## src/rtl/video_fetch.sv

```systemverilog
// Frame-memory reader: fetches bsize bytes over a single-outstanding read
// handshake, packs them little-endian and hands the word to the line buffer.
module video_fetch #(
    parameter int bsize       = 4,
    parameter int ADDR_W      = 17,
    parameter int FRAME_BYTES = 76800
) (
    input  logic                 clk25MHz,
    input  logic                 reset,
    input  logic                 en,
    input  logic                 frame_start,
    input  logic                 watermark_on,
    input  logic                 full,
    output logic [ADDR_W-1:0]    mem_addr,
    output logic                 mem_rd,
    input  logic [7:0]           mem_data,
    input  logic                 mem_valid,
    output logic [bsize*8-1:0]   data,
    output logic                 load,
    output logic                 underrun
);

    localparam int WORD_W = bsize * 8;
    localparam int CNT_W  = (bsize > 1) ? $clog2(bsize) : 1;
    localparam logic [ADDR_W-1:0] LAST_ADDR = ADDR_W'(FRAME_BYTES - 1);
    localparam logic [CNT_W-1:0]  LAST_CNT  = CNT_W'(bsize - 1);

    typedef enum logic [2:0] {IDLE, ISSUE, WAIT, HOLD, LOAD, DRAIN} state_t;

    state_t              state_reg, state_next;
    logic [ADDR_W-1:0]   addr_reg, addr_next;
    logic                rd_reg, rd_next;
    logic [WORD_W-1:0]   data_reg, data_next;
    logic [WORD_W-1:0]   stage_reg, stage_next;
    logic                load_reg, load_next;
    logic                underrun_reg, underrun_next;
    logic [CNT_W-1:0]    cnt_reg, cnt_next;
    logic                pend_reg, pend_next;
    logic                prefetch_reg, prefetch_next;

    logic [WORD_W-1:0]   merged;
    logic [ADDR_W-1:0]   addr_inc;
    logic                drain_needed;

    // Staging word with the incoming byte dropped into the current slot.
    for (genvar gi = 0; gi < bsize; gi++) begin : g_slot
        assign merged[8*gi +: 8] = (cnt_reg == CNT_W'(gi)) ? mem_data : stage_reg[8*gi +: 8];
    end

    assign addr_inc = (addr_reg == LAST_ADDR) ? '0 : addr_reg + 1'b1;

    // A response that lands in the same cycle as frame_start retires the read.
    assign drain_needed = pend_reg &&
                          !(mem_valid && (state_reg == WAIT || state_reg == DRAIN));

    always_comb begin
        state_next    = state_reg;
        addr_next     = addr_reg;
        rd_next       = 1'b0;
        data_next     = data_reg;
        stage_next    = stage_reg;
        load_next     = 1'b0;
        underrun_next = underrun_reg;
        cnt_next      = cnt_reg;
        pend_next     = pend_reg;
        prefetch_next = prefetch_reg;

        case (state_reg)
            IDLE: begin
                if (watermark_on || !full) begin
                    state_next    = ISSUE;
                    cnt_next      = '0;
                    prefetch_next = full;
                    rd_next       = 1'b1;
                    pend_next     = 1'b1;
                end
            end
            ISSUE: begin
                state_next = WAIT;
            end
            WAIT: begin
                if (mem_valid) begin
                    stage_next = merged;
                    pend_next  = 1'b0;
                    addr_next  = addr_inc;
                    if (cnt_reg == LAST_CNT) begin
                        state_next = HOLD;
                        data_next  = merged;
                    end else begin
                        cnt_next   = cnt_reg + 1'b1;
                        state_next = ISSUE;
                        rd_next    = 1'b1;
                        pend_next  = 1'b1;
                    end
                end
            end
            HOLD: begin
                if (!full) begin
                    state_next = LOAD;
                    load_next  = 1'b1;
                end
            end
            LOAD: begin
                state_next = IDLE;
            end
            DRAIN: begin
                if (mem_valid) begin
                    pend_next  = 1'b0;
                    state_next = IDLE;
                end
            end
            default: begin
                state_next = IDLE;
            end
        endcase

        if ((state_reg == ISSUE || state_reg == WAIT) && prefetch_reg && !full) begin
            underrun_next = 1'b1;
        end

        if (frame_start) begin
            addr_next     = '0;
            cnt_next      = '0;
            underrun_next = 1'b0;
            load_next     = 1'b0;
            rd_next       = 1'b0;
            data_next     = data_reg;
            pend_next     = drain_needed;
            state_next    = drain_needed ? DRAIN : IDLE;
        end
    end

    always_ff @(posedge clk25MHz or posedge reset) begin
        if (reset) begin
            state_reg    <= IDLE;
            addr_reg     <= '0;
            rd_reg       <= 1'b0;
            data_reg     <= '0;
            stage_reg    <= '0;
            load_reg     <= 1'b0;
            underrun_reg <= 1'b0;
            cnt_reg      <= '0;
            pend_reg     <= 1'b0;
            prefetch_reg <= 1'b0;
        end else if (en) begin
            state_reg    <= state_next;
            addr_reg     <= addr_next;
            rd_reg       <= rd_next;
            data_reg     <= data_next;
            stage_reg    <= stage_next;
            load_reg     <= load_next;
            underrun_reg <= underrun_next;
            cnt_reg      <= cnt_next;
            pend_reg     <= pend_next;
            prefetch_reg <= prefetch_next;
        end
    end

    assign mem_addr = addr_reg;
    assign mem_rd   = rd_reg;
    assign data     = data_reg;
    assign load     = load_reg;
    assign underrun = underrun_reg;

endmodule

```

## config.mk

```make
export PLATFORM = ihp-sg13g2
export DESIGN_NAME = video_fetch
export DESIGN_NICKNAME = d
export VERILOG_FILES = /design/src/rtl/video_fetch.sv
export SDC_FILE = /design/constraint.sdc
export NUM_CORES = 1
export LEC_CHECK = 0
export BUFFER_PORTS_ARGS = -buffer_cell sg13g2_buf_4
export CAP_MARGIN = 20
export CORE_MARGIN = 22
export CORE_UTILIZATION = 35
export DETAILED_ROUTE_END_ITERATION = 10
export GPL_ROUTABILITY_DRIVEN = 0
export PLACE_DENSITY = 0.55
export SYNTH_ARGS = -nofsm -noshare
export SYNTH_HDL_FRONTEND = slang
export SYNTH_SLANG_ARGS = --single-unit
```

## constraint.sdc

```tcl
create_clock -name clk25MHz -period 5.4 [get_ports clk25MHz]
set_clock_uncertainty 0.1 [all_clocks]
set_input_delay 0 -clock clk25MHz [delete_from_list [all_inputs] [get_ports clk25MHz]]
set_output_delay 0 -clock clk25MHz [all_outputs]
set_load 0.01 [all_outputs]
```

==> flow_summary.ini, run 1 <==
[floorplan]
die_h_um = 183
top_level_ports = 67
die_x_um = 183
core_region_area_mm2 = 0.0189
initial_utilization_pct = 36.0
num_rows = 36
tap_cells = 0
die_area_mm2 = 0.0336

[clocking]
root_buffer = buf_8
cts_tree = built
htreeDepth = 4
cts_buffer_depth = 2
postCtsSetupBuffers = 0
clk_pin_slew_worst_paths_ps = 30
insertion_delay_ps = 290
cts_buffers = 17
cts_sinks = 83

[final_layout]
final-instance-count-excl-fill = 438
post_route_cells_drive_above_1_share_pct = 20.3
mostFrequentLayoutCell = dfrbpq_1
final_nets = 442
layout_common_cells = dfrbpq_1, buf_4, mux2_1
largest_reg_flops = 32
final.fill_count = 1078
syn_to_final_growth_pct = 30.4
n_antenna_cell = 0

[drt]
wl_metal2_um = 6030
drc = 0
ant_nets = 0
metal3_length_um = 6180
vias_per_cell = 6.08
wire_per_inst_um = 27.9
first_iter_violations = 66
route.metal4.wl_um = 24
wl_um = 12200
drtPass1Iterations = 3
via_count = 2662

[synth]
yosysWarningCount = 1
synthFlopType = dfrbpq_1
ys_seq_elements = 83
syn_area_mm2 = 0.00679
syn_inst = 311
ys_types = 29
yosysSeqAreaShare_pct = 59.9
syn_nets = 326
postSynthAreaPerCell_um2 = 21.8

[power]
vdd_drop_max_uv = 1680
leakage_nw = 694
powerDensity_mw_per_mm2 = 195

[outcome]
violations = fanout limit
status = complete, but fails checks

[timing]
maxSlewViolCount = 0
max_freq_mhz = 577
tns_ps = 0
final.min_clock_period_ps = 1730
rsz0062_at_grt = no
drv_fanout = 1
finalCritPeriodShare_pct = 32.1
max_slew_margin_pct = 82.6
hold_viol_final = 0
worst_pin_slew_ps = 436
setup_viol = 0

[grt]
antenna_found_initial = 0
grt-ovfl-total = 0
grt_use_total_pct = 5.13
grt_pass1_vias = 2968
grt_pass1_wl_um = 19400
grt_max_degree = 17

[critical_path]
cp.required_ps = 5470
cp_max_fo = 8
arrival_ps = 1800
cp-end-kind = flip-flop
critPathLaunchType = flip-flop
worst-setup-path-type = flip-flop to flip-flop

[min_path]
hold_path.class = flip-flop to flip-flop

[placement]
io_buffers = 66
placed_cells = 390
hpwl_um = 9300

[job]
drv_cap = 0
## power by group
part / switching (mW) / internal, mW / total [mW]
Clock: 0.200 / 0.450 / 0.651
Sequential: 0.0219 / 0.906 / 0.928
Combinational: 0.0684 / 0.0755 / 0.144
Total: 0.291 / 1.43 / 1.72
## final timing paths
check                                   from      endpoint  slack, ps  depth (start not counted)
worst min register to register      pend_reg      pend_reg        180                          2
min in group asynchronous              reset      data[12]        320                          3
worst max-delay path            state_reg[2]  prefetch_reg       3670                          6
worst max register to register  state_reg[2]  prefetch_reg       3670                          6
worst min-delay path                pend_reg      pend_reg        180                          2
max in group asynchronous              reset      data[24]       3990                          7
## cell type report
| type | instances | area (um2) | share of cell area, % |
|---|---|---|---|
| clock buffer | 17 | 749 | 8.47 |
| clock inverter | 13 | 70.8 | 0.800 |
| inverter | 10 | 54.4 | 0.615 |
| multi-input combinational | 204 | 2460 | 27.8 |
| sequential | 83 | 4070 | 45.9 |
| timing repair buffer | 111 | 1450 | 16.4 |
## routing by layer
layer	vias up	part of all wire, %	global-route usage, %
Metal2	1253	49	11.6
Metal4	0	0.20	0
Metal5	-	0	0
Metal1	1401	-	-
Metal3	8	50	9.18
## Yosys cell counts, types with 6 or more instances
library cell	instances	area [um2]
inv_1	10	54.4
nand2b_1	11	99.8
nand4_1	11	120
nand3_1	9	81.6
nand3b_1	6	76.2
dfrbpq_1	83	4070
and2_1	8	72.6
nand2_1	16	116
mux2_1	58	1050
a21oi_1	16	145
nor2_1	18	131
buf_1	9	65.3
o21ai_1	15	136
## kinds of logic (layout without fill, tap and decap cells)
logic type,count (synthesis),after routing,share of synthesized area (%)
AND/OR/NAND/NOR,104,104,14.5
flip-flops,83,83,59.9
multiplexers,58,58,15.5
AO/OA/AOI/OAI,36,36,5.00
buffers and inverters,24,151,3.82
XOR/XNOR,6,6,1.28
## critical path, stage by stage, from the launching register on
cell and delay, ps:
dfrbpq_1 180, buf_1 140, nor4_1 240, a21oi_1 110, dlygate4sd3_1 390, a21oi_1 70, dlygate4sd3_1 380
## through the flow
stage               hold slack (ps)  util (%)  setup WS (ps)  power [mW]  instance area (um2)
detailed placement             96.6      41.0           3720        1.06                 7740
finish                          182      46.9           3670        1.72                 8850
global placement               90.0      41.0           3770        1.06                 7740
global route                    180      46.9           3580        1.78                 8850
CTS                             173      46.9           3720        1.73                 8850
floorplan                      16.4         -           3650        1.03                 6790
## repair_timing
item                                   4_1_cts  5_1_grt
hold buffers                                18        0
gates resized for setup                      0        0
endpoints found under the hold margin       52        0
Power figures use the tool's default switching activity.
==> run 2: changes to the inputs <==
--- a/config.mk
+++ b/config.mk
@@ -11,7 +11,7 @@
 export CORE_UTILIZATION = 35
 export DETAILED_ROUTE_END_ITERATION = 10
 export GPL_ROUTABILITY_DRIVEN = 0
-export PLACE_DENSITY = 0.55
+export PLACE_DENSITY = 0.57
 export SYNTH_ARGS = -nofsm -noshare
 export SYNTH_HDL_FRONTEND = slang
 export SYNTH_SLANG_ARGS = --single-unit
==> constraint.sdc (replaced) <==
create_clock -name clk25MHz -period 1.4 [get_ports clk25MHz]
set_clock_uncertainty 0.1 [all_clocks]
set_input_delay 0 -clock clk25MHz [delete_from_list [all_inputs] [get_ports clk25MHz]]
set_output_delay 0 -clock clk25MHz [all_outputs]
set_load 0.01 [all_outputs]
==> flow_summary.ini, run 2 (synthesized netlist as in run 1, its figures left out) <==
[grt]
grt-ovfl-total = 0
grt-busiest-layer = Metal2
grtUsagemetal2_pct = 12.2
grt_use_total_pct = 5.33
grt_pass1_wl_um = 20100
grt_pass1_vias = 3106
grt_max_degree = 17
metal3_usage_pct = 9.37
grtUsagemetal4_pct = 0
antenna_found_initial = 0

[power]
leakage_nw = 689
vdd_drop_max_uv = 7140
powerDensity_mw_per_mm2 = 737

[timing]
worst_pin_slew_ps = 263
setup_viol = 0
drv_fanout = 1
max_freq_mhz = 752
hold_viol_final = 0
rsz0062_at_grt = yes
max_slew_margin_pct = 89.5
maxSlewViolCount = 0
setup_slack_ps = 70.0
final.min_clock_period_ps = 1330
finalCritPeriodShare_pct = 95.0

[outcome]
status = complete, but fails checks
violations = fanout limit

[clocking]
clk_pin_slew_worst_paths_ps = 30
cts_buffer_depth = 2
htreeDepth = 4
cts_buffers = 17
cts_tree = built
root_buffer = buf_8
insertion_delay_ps = 290
cts_sinks = 83

[final_layout]
final-instance-count-excl-fill = 463
final_nets = 467
final.fill_count = 1047
post_route_cells_drive_above_1_share_pct = 22.5
layout_common_cells = dfrbpq_1, buf_4, mux2_1
mostFrequentLayoutCell = dfrbpq_1
syn_to_final_growth_pct = 33.4
n_antenna_cell = 0
largest_reg_flops = 32

[critical_path]
reg2reg_depth = 6
worst-setup-path-type = flip-flop to flip-flop
slowest_stage = dfrbpq_1
cp_top_family = simple AND/OR/NAND/NOR gates
cp_cell_sequence = nand4_1 > buf_2 > nor4_1 > nand4_1 > xnor2_1 > and2_1
critPathLaunchType = flip-flop
rrSetupSlack_ps = 70
r2r-end = mem_addr[16]
cp_max_fo = 7
cp-end-kind = flip-flop
cp.required_ps = 1470
cpMostUsedCell = nand4_1
critPathBufInv = 1
cp_slowest_stage_delay_ps = 240
r2r-start = mem_addr[2]
arrival_ps = 1400

[floorplan]
top_level_ports = 67
die_area_mm2 = 0.0336
tap_cells = 0
die_h_um = 183
die_x_um = 183
num_rows = 36
initial_utilization_pct = 36.0
core_region_area_mm2 = 0.0189

[min_path]
hold_path.class = flip-flop to flip-flop
hold-path-endpoint = pend_reg
worstHoldStart = pend_reg
hold_path_depth = 2

[drt]
via_count = 2762
ant_nets = 0
wl_um = 12600
wire_per_inst_um = 27.2
drtPass1Iterations = 4
first_iter_violations = 103
vias_per_cell = 5.97
drc = 0

[placement]
place_ws_ps = 23.4
hpwl_um = 9320
placed_cells = 415
io_buffers = 66

[job]
drv_cap = 0
## run 2: timing repair
| item | 4_1_cts | 5_1_grt |
|---|---|---|
| endpoints found under the hold margin | 54 | 0 |
| hold buffers | 15 | 0 |
| gates resized for setup | 0 | 5 |
| endpoints found under the setup margin | 0 | 40 |
| setup buffers | 0 | 3 |
## run 2: stage by stage
step / setup TNS (ps) / cell area [um2] / total power, mW / hold slack, ps / util (%)
after global routing: -59.8 / 9060 / 6.89 / 171 / 48.0
after CTS: 0 / 9010 / 6.71 / 171 / 47.8
after floorplan: 0 / 6790 / 3.95 / 16.4 / -
after global placement: 0 / 7950 / 4.10 / 89.8 / 42.1
final: 0 / 9060 / 6.68 / 185 / 48.0
after detailed placement: 0 / 7950 / 4.11 / 90.3 / 42.1
## run 2: area by class of cell
cell class,instances,area [um2],share of cell area [%]
clock buffer,17,749,8.27
multi-input combinational,204,2480,27.4
clock inverter,13,70.8,0.781
timing repair buffer,136,1630,18.0
sequential,83,4070,44.9
inverter,10,56.2,0.621
## run 2: tightest hold or removal path, cell delays in order, from the launching register on
cell	delay, ps
dfrbpq_1	180
a21oi_1	40
a21oi_1	30
## run 2: worst max path at each step
stage / start / end / cells past startpoint
6_report: mem_addr[2] / mem_addr[16] / 6
5_1_grt: mem_addr[2] / mem_addr[16] / 6
4_1_cts: state_reg[1] / mem_addr[11] / 6
3_5_place_dp: state_reg[1] / mem_addr[11] / 6
3_3_place_gp: state_reg[1] / mem_addr[11] / 6
2_1_floorplan: state_reg[2] / data[0] / 6
## run 2: layer usage
| layer | share of wire (%) | wire [um] |
|---|---|---|
| Metal3 | 50 | 6280 |
| Metal4 | 0.73 | 92 |
| Metal2 | 49 | 6220 |
| Metal5 | 0 | 0 |
## run 2: where the power goes
part / total, mW / internal (mW) / switching, mW
Sequential: 3.58 / 3.50 / 0.0887
Combinational: 0.550 / 0.281 / 0.269
Clock: 2.54 / 1.74 / 0.804
Total: 6.68 / 5.51 / 1.16
